--- src/rtl/imem_fetch_ctrl_if.sv ---
// Fetch controller port bundle: loader, redirect, decode handshake and memory port.
// master = core/memory side, slave = fetch controller.
interface imem_fetch_ctrl_if #(
  parameter int WIDTH1 = 32
) ();
  logic              run;
  logic              ld_valid;
  logic [WIDTH1-1:0] ld_addr;
  logic [WIDTH1-1:0] ld_data;
  logic              ld_ready;
  logic              redirect;
  logic [WIDTH1-1:0] redirect_pc;
  logic              out_valid;
  logic              out_ready;
  logic [WIDTH1-1:0] out_pc;
  logic [WIDTH1-1:0] out_instr;
  logic [WIDTH1-1:0] mem_addr;
  logic              mem_wr;
  logic [WIDTH1-1:0] mem_wdata;
  logic [WIDTH1-1:0] mem_rdata;

  modport master (
    output run, ld_valid, ld_addr, ld_data, redirect, redirect_pc, out_ready, mem_rdata,
    input  ld_ready, out_valid, out_pc, out_instr, mem_addr, mem_wr, mem_wdata
  );

  modport slave (
    input  run, ld_valid, ld_addr, ld_data, redirect, redirect_pc, out_ready, mem_rdata,
    output ld_ready, out_valid, out_pc, out_instr, mem_addr, mem_wr, mem_wdata
  );
endinterface

--- src/rtl/imem_fetch_ctrl.sv ---
// Instruction fetch sequencer over a single-port memory; loader writes take the port first.
// Read-to-out_valid latency 2 cycles; 2-entry queue, issue stalls when queue + in-flight would overflow.
module imem_fetch_ctrl #(
  parameter int                WIDTH1   = 32,
  parameter int                MEM_SIZE = 1024,
  parameter logic [WIDTH1-1:0] RESET_PC = '0
) (
  input  logic             clk,
  input  logic             reset,
  imem_fetch_ctrl_if.slave bus
);

  typedef struct packed {
    logic [WIDTH1-1:0] pc;
    logic [WIDTH1-1:0] instr;
  } entry_t;

  localparam logic [WIDTH1-3:0] LAST_IDX = (WIDTH1-2)'(MEM_SIZE - 1);

  logic [WIDTH1-1:0] pc;
  logic [WIDTH1-1:0] pc_next;
  logic [WIDTH1-1:0] inflight_pc;
  logic              inflight;
  logic [1:0]        count;
  entry_t            q [2];
  entry_t            arriving;
  logic              pop;
  logic              push;
  logic              issue;
  logic [2:0]        occ;
  logic              unused_rpc_lsb;

  assign unused_rpc_lsb = ^bus.redirect_pc[1:0];

  assign pop      = bus.out_valid & bus.out_ready;
  assign push     = inflight & ~bus.redirect;
  assign arriving = {inflight_pc, bus.mem_rdata};

  // Occupancy after this cycle's pop, plus the read we'd like to issue, must fit in 2.
  assign occ   = {1'b0, count} + {2'b00, inflight} + 3'd1;
  assign issue = bus.run & ~bus.ld_valid & ~bus.redirect & ~reset & (occ <= {2'b01, pop});

  assign pc_next = (pc[WIDTH1-1:2] == LAST_IDX) ? '0 : pc + WIDTH1'(4);

  assign bus.out_valid = (count != 2'd0);
  assign bus.out_pc    = q[0].pc;
  assign bus.out_instr = q[0].instr;

  always_comb begin
    bus.ld_ready  = 1'b0;
    bus.mem_wr    = 1'b0;
    bus.mem_addr  = pc >> 2;
    bus.mem_wdata = '0;
    if (bus.ld_valid && !reset) begin
      bus.ld_ready  = 1'b1;
      bus.mem_wr    = 1'b1;
      bus.mem_addr  = bus.ld_addr;
      bus.mem_wdata = bus.ld_data;
    end
  end

  always_ff @(posedge clk) begin
    if (reset) begin
      pc          <= RESET_PC;
      inflight    <= 1'b0;
      inflight_pc <= '0;
      count       <= 2'd0;
      q[0]        <= '0;
      q[1]        <= '0;
    end else begin
      inflight <= issue;
      if (issue) begin
        inflight_pc <= pc;
      end

      if (bus.redirect) begin
        pc <= {bus.redirect_pc[WIDTH1-1:2], 2'b00};
      end else if (issue) begin
        pc <= pc_next;
      end

      // Entry 0 is always the head; a pop shifts entry 1 down.
      if (bus.redirect) begin
        count <= 2'd0;
        q[0]  <= '0;
        q[1]  <= '0;
      end else if (pop) begin
        q[0]  <= (push && count == 2'd1) ? arriving : q[1];
        if (push && count == 2'd2) begin
          q[1] <= arriving;
        end
        count <= count - 2'd1 + {1'b0, push};
      end else if (push) begin
        if (count == 2'd0) begin
          q[0] <= arriving;
        end else begin
          q[1] <= arriving;
        end
        count <= count + 2'd1;
      end
    end
  end

endmodule

--- src/flat_wrapper.sv ---
// flat-port wrapper written by rule: the top's interface ports become plain ports
module imem_fetch_ctrl_flat 
#(
  parameter int                WIDTH1   = 32,
  parameter int                MEM_SIZE = 1024,
  parameter logic [WIDTH1-1:0] RESET_PC = '0
)
  (clk, reset, bus_run, bus_ld_valid, bus_ld_addr, bus_ld_data, bus_redirect, bus_redirect_pc, bus_out_ready, bus_mem_rdata, bus_ld_ready, bus_out_valid, bus_out_pc, bus_out_instr, bus_mem_addr, bus_mem_wr, bus_mem_wdata);
  imem_fetch_ctrl_if #(.WIDTH1(WIDTH1)) bus_i ();
  input  logic clk;
  input  logic reset;
  input wire logic [$bits(bus_i.run)-1:0] bus_run;
  input wire logic [$bits(bus_i.ld_valid)-1:0] bus_ld_valid;
  input wire logic [$bits(bus_i.ld_addr)-1:0] bus_ld_addr;
  input wire logic [$bits(bus_i.ld_data)-1:0] bus_ld_data;
  input wire logic [$bits(bus_i.redirect)-1:0] bus_redirect;
  input wire logic [$bits(bus_i.redirect_pc)-1:0] bus_redirect_pc;
  input wire logic [$bits(bus_i.out_ready)-1:0] bus_out_ready;
  input wire logic [$bits(bus_i.mem_rdata)-1:0] bus_mem_rdata;
  output wire logic [$bits(bus_i.ld_ready)-1:0] bus_ld_ready;
  output wire logic [$bits(bus_i.out_valid)-1:0] bus_out_valid;
  output wire logic [$bits(bus_i.out_pc)-1:0] bus_out_pc;
  output wire logic [$bits(bus_i.out_instr)-1:0] bus_out_instr;
  output wire logic [$bits(bus_i.mem_addr)-1:0] bus_mem_addr;
  output wire logic [$bits(bus_i.mem_wr)-1:0] bus_mem_wr;
  output wire logic [$bits(bus_i.mem_wdata)-1:0] bus_mem_wdata;
  assign bus_i.run = bus_run;
  assign bus_i.ld_valid = bus_ld_valid;
  assign bus_i.ld_addr = bus_ld_addr;
  assign bus_i.ld_data = bus_ld_data;
  assign bus_i.redirect = bus_redirect;
  assign bus_i.redirect_pc = bus_redirect_pc;
  assign bus_i.out_ready = bus_out_ready;
  assign bus_i.mem_rdata = bus_mem_rdata;
  assign bus_ld_ready = bus_i.ld_ready;
  assign bus_out_valid = bus_i.out_valid;
  assign bus_out_pc = bus_i.out_pc;
  assign bus_out_instr = bus_i.out_instr;
  assign bus_mem_addr = bus_i.mem_addr;
  assign bus_mem_wr = bus_i.mem_wr;
  assign bus_mem_wdata = bus_i.mem_wdata;
  imem_fetch_ctrl #(.WIDTH1(WIDTH1), .MEM_SIZE(MEM_SIZE), .RESET_PC(RESET_PC)) u_core (.clk(clk), .reset(reset), .bus(bus_i));
endmodule
--- config.mk ---
export PLATFORM = asap7
export DESIGN_NAME = imem_fetch_ctrl_flat
export DESIGN_NICKNAME = d
export VERILOG_FILES = /design/src/rtl/imem_fetch_ctrl_if.sv /design/src/rtl/imem_fetch_ctrl.sv /design/src/flat_wrapper.sv
export SDC_FILE = /design/constraint.sdc
export NUM_CORES = 1
export LEC_CHECK = 0
export ABC_AREA = 1
export BUFFER_PORTS_ARGS = -buffer_cell BUFx2_ASAP7_75t_R
export CORE_MARGIN = 2
export CORE_UTILIZATION = 25
export CORNER = BC
export CTS_CLUSTER_DIAMETER = 25
export DETAILED_ROUTE_END_ITERATION = 10
export HOLD_SLACK_MARGIN = 3.0
export RECOVER_POWER = 25
export SYNTH_ARGS = -nofsm -noshare
export SYNTH_HDL_FRONTEND = slang
export SYNTH_SLANG_ARGS = --single-unit
--- constraint.sdc ---
# times in ps, capacitances in fF
create_clock -name clk -period 210 [get_ports clk]
set_input_delay 42 -clock clk [delete_from_list [all_inputs] [get_ports clk]]
set_output_delay 42 -clock clk [all_outputs]
set_load 0.5 [all_outputs]
Word-level counts from Yosys, hierarchy flattened
Memories as Yosys holds them, arrays and structs flattened.
Index checks and enable logic that the tools add are counted.
{ "op_classes": {"n_addsub": 6, "n_lt_le_gt_ge": 1, "eq_ne": 3, "muxes": 41, "bitwise_logic": 15, "n_reduce_logical": 9} }
{ "ops": {"columns": ["op", "n"], "rows": [
  ["64-bit two-way mux", 7],
  ["32-bit two-way mux", 5],
  ["32-bit by 3-bit adder with 32-bit output, second input constant", 1],
  ["30-bit by 10-bit == test with 1-bit output, second input constant", 1],
  ["1-bit two-way mux", 27],
  ["1-bit bitwise AND", 6],
  ["1-bit bitwise OR", 6],
  ["2-bit nonzero test", 3],
  ["2-bit two-way mux", 2],
  ["2-bit by 1-bit adder with 3-bit output", 1],
  ["3-bit by 1-bit adder with 3-bit output, second input constant", 1],
  ["3-bit by 2-bit <= comparator with 1-bit output", 1],
  ["1-bit logical AND", 3],
  ["1-bit inverter", 3],
  ["2-bit by 1-bit adder with 2-bit output", 1],
  ["2-bit by 1-bit adder with 2-bit output, second input constant", 1],
  ["2-bit by 1-bit == test with 1-bit output, second input constant", 1],
  ["2-bit == test, second input constant", 1],
  ["2-bit zero test", 1],
  ["2-bit OR reduction", 1],
  ["2-bit by 1-bit subtractor with 2-bit output, second input constant", 1],
  ["1-bit zero test", 1]
]} }
{ "totals": {"regBits": 67, "ramBits": 128, "inputBits": 134, "out_inout_bits": 131, "n_memories": 1} }
{ "memory_table": {"columns": ["memory", "words", "word_bits", "rd", "rd_clocked_by_memory_dff", "wr", "line_no", "text"], "rows": [
  ["u_core.q", 2, 64, 2, 0, 2, "imem_fetch_ctrl.sv:25", "entry_t q [2];"]
]} }

Depth between registers and ports, before layout
Gate-level depths: netlist of run 1.
{ "logic_depth": {"word_depth": 10, "ltp_mapped": 11, "ltp_nobuf": 8} }

Least setup slack after synthesis of run 1
No wires, ideal clock.
{ "synth_timing": {"path_type": "register to register", "start": "reg u_core.pc[2]", "end": "reg u_core.pc[18]", "setup_ps": 13.8, "arrival_ps": 188.2, "required_ps": 196.2, "slack_ps": 8.0, "stages_incl_launch_ff": 8, "n_path_buf": 0, "synth_period_minus_slack_ps": 202.0, "path_cell_list": "DFFHQNx1 > NOR2x1 > NAND2x1 > NOR2x2 > NAND2x1 > XOR2x2 > NAND2x1 > OAI21x1"} }
{ "synth_between": {"elab_chain_cells": 4, "word_cells_on_any_way": 5} }
{ "synth_rtl": {"columns": ["element", "line_no", "text"], "rows": [
  ["start, declared", "imem_fetch_ctrl.sv:20", "logic [WIDTH1-1:0] pc;"],
  ["start signal, assigned", "imem_fetch_ctrl.sv:77", "pc <= {bus.redirect_pc[WIDTH1-1:2], 2'b00};"],
  ["start signal, assigned", "imem_fetch_ctrl.sv:79", "pc <= pc_next;"],
  ["32-bit by 3-bit adder with 32-bit output or 30-bit by 10-bit == test with 1-bit output (tied branches)", "imem_fetch_ctrl.sv:43", "assign pc_next = (pc[WIDTH1-1:2] == LAST_IDX) ? '0 : pc + WIDTH1'(4);"],
  ["32-bit two-way mux (*)", "imem_fetch_ctrl.sv:43", null],
  ["32-bit two-way mux (*)", "imem_fetch_ctrl.sv:78", "end else if (issue) begin"],
  ["32-bit two-way mux (*)", "imem_fetch_ctrl.sv:76", "if (bus.redirect) begin"]
]} }
Every way passes the cells marked *; elsewhere a longest branch is shown, timed or not. The select of a mux whose other input is x is not followed.
A chain may end at the register's enable or synchronous reset.

==> results of run 1 <==
==> logic make-up (layout without fill, tap and decap cells) <==
| family | after synthesis | in the layout | share of synthesized area, % |
|---|---|---|---|
| AND/OR/NAND/NOR | 434 | 434 | 24.8 |
| buffers and inverters | 381 | 704 | 14.6 |
| AO/OA/AOI/OAI | 377 | 377 | 25.6 |
| flip-flops | 195 | 195 | 34.3 |
| XOR/XNOR | 7 | 7 | 0.676 |
==> per-layer routing <==
metal	global-route usage (%)	wire (um)
M2	12.3	1700
M3	10.5	1840
M6	0	0
M5	1.26	103
M7	0	0
M4	3.92	540
==> cells in the final DEF, fill, tap and decap left out, types with 37 or more instances in the layout <==
cell type / n
AO21x1: 105
DFFHQNx1: 182
OAI22x1: 63
BUFx2: 337
BUFx3: 81
NAND2x1: 116
INVx1: 210
OAI21x1: 108
OA21x2: 50
AND2x2: 93
BUFx6f: 37
AND3x1: 37
AOI21x1: 41
NOR2x1: 137
==> area by class of cell <==
type	instances	area (um2)	share of cell area (%)
repair buffers	458	38.0	18.4
flip-flops and latches	195	57.1	27.7
clock inverters	11	2.81	1.37
inverters	214	9.48	4.61
clock buffers	21	6.44	3.13
multi-input cells	818	85.1	41.4
well taps	236	6.88	3.35
==> critical path, cell delays in order, from the launching register on <==
cell and delay [ps]:
DFFHQNx1 57, INVx1 21, AO21x1 20, AOI21x1 17, BUFx3 22, BUFx24 21, NOR2x1 14, AO21x1 17
==> registers in the layout (all words and copies together) (netlist names) <==
register	count
u_core.pc	32
u_core.q	128
u_core.count	2
u_core.inflight	1
u_core.inflight_pc	32
==> final timing paths <==
path,from,end,slack [ps],cells after the start
max,u_core.count[1]$_SDFFE_PP0P_,u_core.q[0][91]$_DFFE_PP_,2,7
min,bus_redirect_pc[16],u_core.pc[16]$_SDFFE_PP0P_,7,4
max reg2reg,u_core.count[1]$_SDFFE_PP0P_,u_core.q[0][91]$_DFFE_PP_,2,7
min reg2reg,u_core.q[0][16]$_DFFE_PP_,u_core.q[0][16]$_DFFE_PP_,36,1
==> power by group through the flow <==
stage	clock network, mW	registers, mW	logic, mW
2_1_floorplan	0	1.49	0.285
3_3_place_gp	0	1.51	0.417
3_5_place_dp	0	1.51	0.419
4_1_cts	1.66	1.46	0.470
5_1_grt	1.71	1.46	0.501
6_report	1.63	1.46	0.477
==> stage by stage <==
stage          util [%]  power [mW]  area (um2)  cells
6_report           31.5        3.57         206   1953
5_1_grt            31.5        3.67         206   1953
4_1_cts            31.3        3.59         204   1936
3_5_place_dp       28.8        1.93         188   1819
3_3_place_gp       28.8        1.93         188   1819
2_1_floorplan         -        1.78         166   1394
==> what timing repair did <==
item,CTS,global route
gates resized for setup,17,7
pin swaps,0,7
setup buffers,20,10
hold buffers,67,7
endpoints found under the setup margin,22,45
hold endpoints to repair,64,7
==> impl_metrics.py, run 1 <==
metrics = {
    "power": {
        "swShare_pct": 26.7,
        "power.switching_mw": 0.955,
        "cellInternalPower_mw": 2.62,
        "sequentialPowerShare_pct": 40.9,
        "p_leak_nw": 135,
        "pwr-share-clk_pct": 45.8,
        "ir_worst_vdd_uv": 8810,
        "power_density_mw_per_mm2": 17400,
        "p_comb_share_pct": 13.3,
    },
    "setup_path": {
        "crit_fanout": 24,
        "cp.required_ps": 266,
        "cp.arrival_ps": 264,
        "worst_setup_path_start_kind": "register",
        "crit_path_end_kind": "register",
        "critPathKind": "reg -> reg",
    },
    "global_route": {
        "grt_start_max_net_pins": 45,
        "grtUsageTotal_pct": 5.70,
        "grt_overflow": 0,
        "grt_pass1_vias": 11541,
        "grt_pass1_wl_um": 6430,
    },
    "placement": {
        "place_hpwl_um": 3370,
        "preCtsSetupSlack_ps": -5.58,
        "place.gp.congestion": 0.591,
        "io_buffer_count": 262,
    },
    "clock_tree": {
        "cts_tree": "done",
        "clock_sinks": 195,
        "cts_root_buf": "BUFx8",
        "cts_buffers": 17,
        "clkTransAtPathRegs_ps": 13,
        "cts_htree_levels": 4,
        "cts_max_path_buffers": 2,
        "insertion_delay_ps": 63,
    },
    "die": {
        "die_x_um": 29.8,
        "ios": 265,
        "fp.dieArea_um2": 886,
        "fp-row-count": 94,
        "start_util_pct": 25.4,
        "core_um2": 652,
        "die_y_um": 29.8,
    },
    "routing": {
        "wl_per_cell_um": 2.14,
        "viasPerCell": 6.08,
        "ant_nets": 0,
        "vias": 11869,
        "wl_um": 4180,
        "dr.pass1.iters": 4,
        "drc": 0,
        "drtIter0Drc": 147,
    },
    "synth": {
        "ys_warn_count": 1,
        "ys_ff_latch": 195,
        "synth_fp_nets": 1528,
        "synth.distinct_cells": 30,
        "post-synth-top-area-cell": "DFFHQNx1",
        "synthTopCellsByArea": "DFFHQNx1 34%, OAI21x1 7.6%, NOR2x1 7.3%, NAND2x1 6.3%, BUFx2 5.9%",
        "synth_common_cells": "210 x INVx1, 195 x DFFHQNx1, 138 x NOR2x1",
        "ys.flop_type": "DFFHQNx1",
        "yosys.cell_count.top_type": "INVx1",
        "netlist_instances": 1394,
        "async_flop_share_pct": 0,
        "synth_top_area_share_pct": 34.3,
        "netlist_area_um2": 166,
        "avgSynthCellArea_um2": 0.119,
        "synth-seq-area-share_pct": 34.3,
    },
    "timing": {
        "timing.final.crit_share_pct": 98.8,
        "fmax_mhz": 4820,
        "clock_skew_ps": 5.69,
        "finalHoldViolCount": 0,
        "slew_headroom_pct": 73.4,
        "layout_setup_ws_ps": 2.43,
        "holdWs_ps": 6.88,
        "final-setup-viol-count": 0,
        "max_slew.worst_pin.slew_ps": 85.3,
        "finalSetupTns_ps": 0,
        "drv_slew": 0,
        "post-route-min-period_ps": 208,
        "rsz0062_at_grt": "yes",
    },
    "worst_hold_path": {
        "hold_class": "in -> reg",
    },
    "layout": {
        "diodes": 0,
        "drive_gt1_share_pct": 39.0,
        "n_fill_cell": 2980,
        "final_nets": 1838,
        "syn2layout_area_growth_pct": 23.9,
    },
    "status": {
        "status": "completed",
    },
    "run": {
        "cap_viol_max_count": 0,
    },
}
No activity file was read; power rests on OpenSTA's default activity.
==> run 2, diff against run 1 <==
==> constraint.sdc (replaced) <==
# times in ps, capacitances in fF
create_clock -name clk -period 210 [get_ports clk]
set_input_delay 42 -clock clk [delete_from_list [all_inputs] [get_ports clk]]
set_output_delay 42 -clock clk [all_outputs]
set_load 10 [all_outputs]
==> impl_metrics.py, run 2 (same netlist as run 1, synthesis figures left out) <==
metrics = {
    "die": {
        "start_util_pct": 25.4,
        "fp.dieArea_um2": 886,
        "die_y_um": 29.8,
        "ios": 265,
        "fp-row-count": 94,
        "die_x_um": 29.8,
        "core_um2": 652,
    },
    "setup_path": {
        "worst_setup_path_start_kind": "primary input",
        "worstReg2RegEnd": "u_core.q[0][23]$_DFFE_PP_",
        "cp.arrival_ps": 169,
        "cp.required_ps": 168,
        "critPathKind": "in -> out",
        "crit_path_end_kind": "primary output",
        "reg2reg_slack_ps": 2,
        "crit_start": "reset",
        "r2r_cells": 8,
        "crit_fanout": 35,
        "critPathCapture": "bus_mem_wdata[16]",
        "r2r_start": "u_core.count[0]$_SDFFE_PP0P_",
    },
    "global_route": {
        "grt_overflow": 0,
        "grt_start_max_net_pins": 36,
        "grt_pass1_wl_um": 6410,
        "grt_pass1_vias": 11460,
        "grtUsageTotal_pct": 5.73,
    },
    "layout": {
        "post-route-util_pct": 32.2,
        "final_common_cell": "BUFx2",
        "final_nets": 1862,
        "diodes": 0,
        "most-common-layout-cells": "295 x BUFx2, 209 x INVx1, 177 x DFFHQNx1",
        "syn2layout_area_growth_pct": 26.7,
        "reg.largest.list": "u_core.q: 128 flops, u_core.inflight_pc: 32 flops, u_core.pc: 32 flops",
        "drive_gt1_share_pct": 40.2,
        "regMostFlops": "u_core.q",
        "final_cells": 1977,
        "largest_reg_flops": 128,
    },
    "status": {
        "status": "complete, but fails checks",
        "violations": "setup timing",
    },
    "clock_tree": {
        "insertion_delay_ps": 71,
        "cts_buffers": 17,
        "clock_sinks": 195,
        "clkTransAtPathRegs_ps": 13,
        "cts_htree_levels": 4,
        "cts_root_buf": "BUFx8",
        "cts_tree": "done",
        "cts_max_path_buffers": 2,
    },
    "timing": {
        "max_slew.worst_pin.slew_ps": 88.0,
        "post-route-min-period_ps": 211,
        "layout_setup_ws_ps": -0.648,
        "fmax_mhz": 4750,
        "rsz0062_at_grt": "yes",
        "slew_headroom_pct": 72.5,
        "holdWs_ps": 7.38,
        "timing.final.crit_share_pct": 100,
        "drv_slew": 0,
        "final-setup-viol-count": 1,
        "clock_skew_ps": 15.0,
        "finalHoldViolCount": 0,
    },
    "routing": {
        "viasPerCell": 6.09,
        "drc": 0,
        "ant_nets": 0,
        "wl_per_cell_um": 2.15,
        "dr.pass1.iters": 6,
        "wl_um": 4260,
        "drtIter0Drc": 193,
        "vias": 12035,
    },
    "power": {
        "ir_worst_vdd_uv": 8740,
        "p_leak_nw": 142,
        "power_density_mw_per_mm2": 17600,
        "p_total_mw": 3.69,
    },
    "worst_hold_path": {
        "hold_class": "in -> reg",
        "whs_path_depth": 4,
    },
    "run": {
        "cap_viol_max_count": 0,
    },
    "placement": {
        "place.gp.congestion": 0.611,
        "dp.cells": 1818,
        "place_hpwl_um": 3350,
        "io_buffer_count": 262,
    },
}
-- run 2: changes by cell type in the layout (fill, tap and decap cells not counted), sizes merged --
cell  before  now
INV      218  219
BUF      479  502
-- run 2: layer usage --
layer	global-route usage, %	up-vias	wire length, um
M4	3.97	116	529
M2	12.5	6315	1780
M3	10.3	594	1830
M6	0	0	0
M1	-	5008	-
M7	0	-	0
M5	1.45	2	127
-- run 2: area by class of cell --
cell class,instances,area [um2]
Clock buffer,20,6.25
Inverter,214,9.49
Multi-Input combinational cell,818,85.3
Sequential cell,195,57.1
Tap cell,236,6.88
Timing Repair Buffer,482,42.3
Fill cell,3002,442
Clock inverter,12,2.92
-- run 2: critical path, cell delays in order --
cell	delay, ps
BUFx3	16
INVx3	13
BUFx6f	17
AND3x1	29
BUFx3	22
-- run 2: worst min path at each step --
stage                              start                    endpoint  slack [ps]
3_3_place_gp    u_core.q[0][9]$_DFFE_PP_    u_core.q[0][9]$_DFFE_PP_          36
2_1_floorplan   u_core.q[0][0]$_DFFE_PP_    u_core.q[0][0]$_DFFE_PP_          35
6_report             bus_redirect_pc[14]  u_core.pc[14]$_SDFFE_PP0P_           7
4_1_cts                 bus_mem_rdata[7]    u_core.q[0][7]$_DFFE_PP_           3
5_1_grt              bus_redirect_pc[14]  u_core.pc[14]$_SDFFE_PP0P_           3
3_5_place_dp   u_core.q[0][22]$_DFFE_PP_   u_core.q[0][22]$_DFFE_PP_          36
-- run 2: what timing repair did --
action,CTS,global route
hold buffers,64,20
pin swaps,3,11
hold endpoints to repair,60,20
cloned,1,0
endpoints found under the setup margin,43,114
resized for setup,76,66
setup buffers,44,10
-- run 2: where the power goes --
group	internal, mW	leakage, nW	switching [mW]	total (mW)
Combinational	0.273	101	0.351	0.624
Clock	0.928	7.60	0.686	1.61
Sequential	1.43	32.8	0.0229	1.46
-- run 2: metrics by stage --
| step | TNS, ps | setup WS (ps) | area, um2 |
|---|---|---|---|
| after CTS | -5.93 | -3.58 | 207 |
| after floorplan | 0 | 1.15 | 166 |
| final | -0.648 | -0.648 | 210 |
| after global routing | -55.6 | -5.94 | 210 |
| after detailed placement | -586 | -10.4 | 188 |
| after global placement | -362 | -10.5 | 188 |
==> run 3, diff against run 2 <==
--- a/config.mk
+++ b/config.mk
@@ -13,6 +13,7 @@
 export CTS_CLUSTER_DIAMETER = 25
 export DETAILED_ROUTE_END_ITERATION = 10
 export HOLD_SLACK_MARGIN = 3.0
+export PLACE_DENSITY = 0.51
 export RECOVER_POWER = 25
 export SYNTH_ARGS = -nofsm -noshare
 export SYNTH_HDL_FRONTEND = slang
==> impl_metrics.py, run 3 (same netlist as run 1, synthesis figures left out) <==
metrics = {
    "global_route": {
        "grt_start_max_net_pins": 36,
        "grt_pass1_vias": 11433,
        "grt_overflow": 0,
        "grt_pass1_wl_um": 6460,
        "grtUsageTotal_pct": 5.78,
    },
    "layout": {
        "post-route-util_pct": 32.0,
        "reg.largest.list": "u_core.q: 128 flops, u_core.inflight_pc: 32 flops, u_core.pc: 32 flops",
        "final_nets": 1853,
        "largest_reg_flops": 128,
        "drive_gt1_share_pct": 40.0,
        "diodes": 0,
        "final_common_cell": "BUFx2",
        "syn2layout_area_growth_pct": 25.6,
        "regMostFlops": "u_core.q",
        "most-common-layout-cells": "280 x BUFx2, 209 x INVx1, 175 x DFFHQNx1",
    },
    "setup_path": {
        "cpPeakStageDelay_ps": 19,
        "cp_slowest_cell": "AO21x1",
        "worst_setup_path_start_kind": "primary input",
        "cp.required_ps": 168,
        "crit_path_end_kind": "primary output",
        "crit_top_cell": "NOR2x2",
        "crit_fanout": 22,
        "critPathKind": "in -> out",
        "path_delay_family": "buffers and inverters",
        "cp_num_buf_inv": 4,
        "cp_cell_sequence": "BUFx2 -> INVx2 -> NOR2x2 -> BUFx12f -> NOR2x2 -> AO21x1 -> BUFx6f",
        "cp.arrival_ps": 170,
    },
    "die": {
        "ios": 265,
        "fp-row-count": 94,
        "core_um2": 652,
        "fp.dieArea_um2": 886,
        "die_y_um": 29.8,
        "start_util_pct": 25.4,
        "die_x_um": 29.8,
    },
    "placement": {
        "place.gp.congestion": 0.614,
        "io_buffer_count": 262,
        "place_hpwl_um": 3390,
    },
    "timing": {
        "holdWs_ps": 6.78,
        "timing.final.crit_share_pct": 101,
        "layout_setup_ws_ps": -1.65,
        "drv_slew": 0,
        "clock_skew_ps": 5.74,
        "post-route-min-period_ps": 212,
        "rsz0062_at_grt": "yes",
        "fmax_mhz": 4720,
        "max_slew.worst_pin.slew_ps": 81.1,
        "final-setup-viol-count": 5,
        "slew_headroom_pct": 74.6,
        "finalHoldViolCount": 0,
    },
    "power": {
        "p_total_mw": 3.62,
        "power_density_mw_per_mm2": 17400,
        "ir_worst_vdd_uv": 9440,
        "p_leak_nw": 140,
    },
    "routing": {
        "wl_per_cell_um": 2.17,
        "vias": 11749,
        "ant_nets": 0,
        "route.m4.wl_um": 520,
        "viasPerCell": 5.97,
        "dr.pass1.iters": 4,
        "wl_um": 4260,
        "drc": 0,
        "dr_wl_m3_um": 1810,
        "wl_m2_um": 1810,
        "drtIter0Drc": 115,
    },
    "clock_tree": {
        "clock_sinks": 195,
        "cts_root_buf": "BUFx8",
        "cts_buffers": 17,
        "insertion_delay_ps": 63,
        "cts_tree": "done",
        "cts_max_path_buffers": 2,
        "cts_htree_levels": 4,
        "clkTransAtPathRegs_ps": 12,
    },
    "status": {
        "violations": "setup timing",
        "status": "complete, but fails checks",
    },
    "run": {
        "cap_viol_max_count": 0,
    },
    "worst_hold_path": {
        "hold_class": "in -> reg",
    },
}
run 3: per-stage QoR:
step,setup TNS (ps),worst slack [ps],instance area (um2),std cells
after global routing,-109,-7.72,208,1967
after CTS,-14.3,-3.58,206,1953
after floorplan,0,1.15,166,1394
after global placement,-538,-7.11,189,1828
final,-5.04,-1.65,208,1967
after detailed placement,-703,-8.01,189,1828
run 3: where the power goes:
group | internal, mW | switching [mW] | leakage, nW
combinational | 0.266 | 0.349 | 99.4
sequential | 1.43 | 0.0226 | 32.9
clock | 0.855 | 0.690 | 7.16
run 3: worst paths after layout:
kind | slack, ps | to | from | cells past startpoint
hold reg to reg | 36 | u_core.q[0][59]$_DFFE_PP_ | u_core.q[0][59]$_DFFE_PP_ | 1
setup reg to reg | 4 | u_core.inflight_pc[29]$_SDFFE_PP0P_ | u_core.count[0]$_SDFFE_PP0P_ | 8
hold / removal | 7 | u_core.q[0][12]$_DFFE_PP_ | bus_mem_rdata[12] | 4
setup / recovery | -2 | bus_mem_addr[8] | bus_ld_valid | 7
run 3: area by class of cell:
type | instances | area [um2]
flip-flops and latches | 195 | 57.2
inverters | 214 | 9.49
clock buffers | 18 | 5.74
repair buffers | 473 | 41.1
clock inverters | 13 | 2.97
well taps | 236 | 6.88
multi-input cells | 818 | 85.1
fillers | 3069 | 444
run 3: worst reg2reg max path: stages, from the launching register on:
cell and delay (ps):
DFFHQNx2 46, BUFx2 25, OAI21x1 13, AOI21x1 11, NAND2x1 18, BUFx2 22
INVx4 9, BUFx2 30, AOI21x1 17
run 3: repair_timing:
| item | 4_1_cts | 5_1_grt |
|---|---|---|
| resized for setup | 64 | 55 |
| setup buffers | 37 | 8 |
| hold endpoints to repair | 51 | 11 |
| hold buffers | 60 | 11 |
| setup endpoints to repair | 97 | 122 |
| pin swaps | 0 | 25 |
run 3: metal layers:
metal | track usage [%] | up-vias | share of wire (%)
M4 | 4.21 | 124 | 12
M6 | 0 | 0 | 0
M1 | - | 4989 | -
M5 | 1.50 | 0 | 2.9
M7 | 0 | - | 0
M2 | 12.7 | 6135 | 42
M3 | 10.2 | 501 | 42
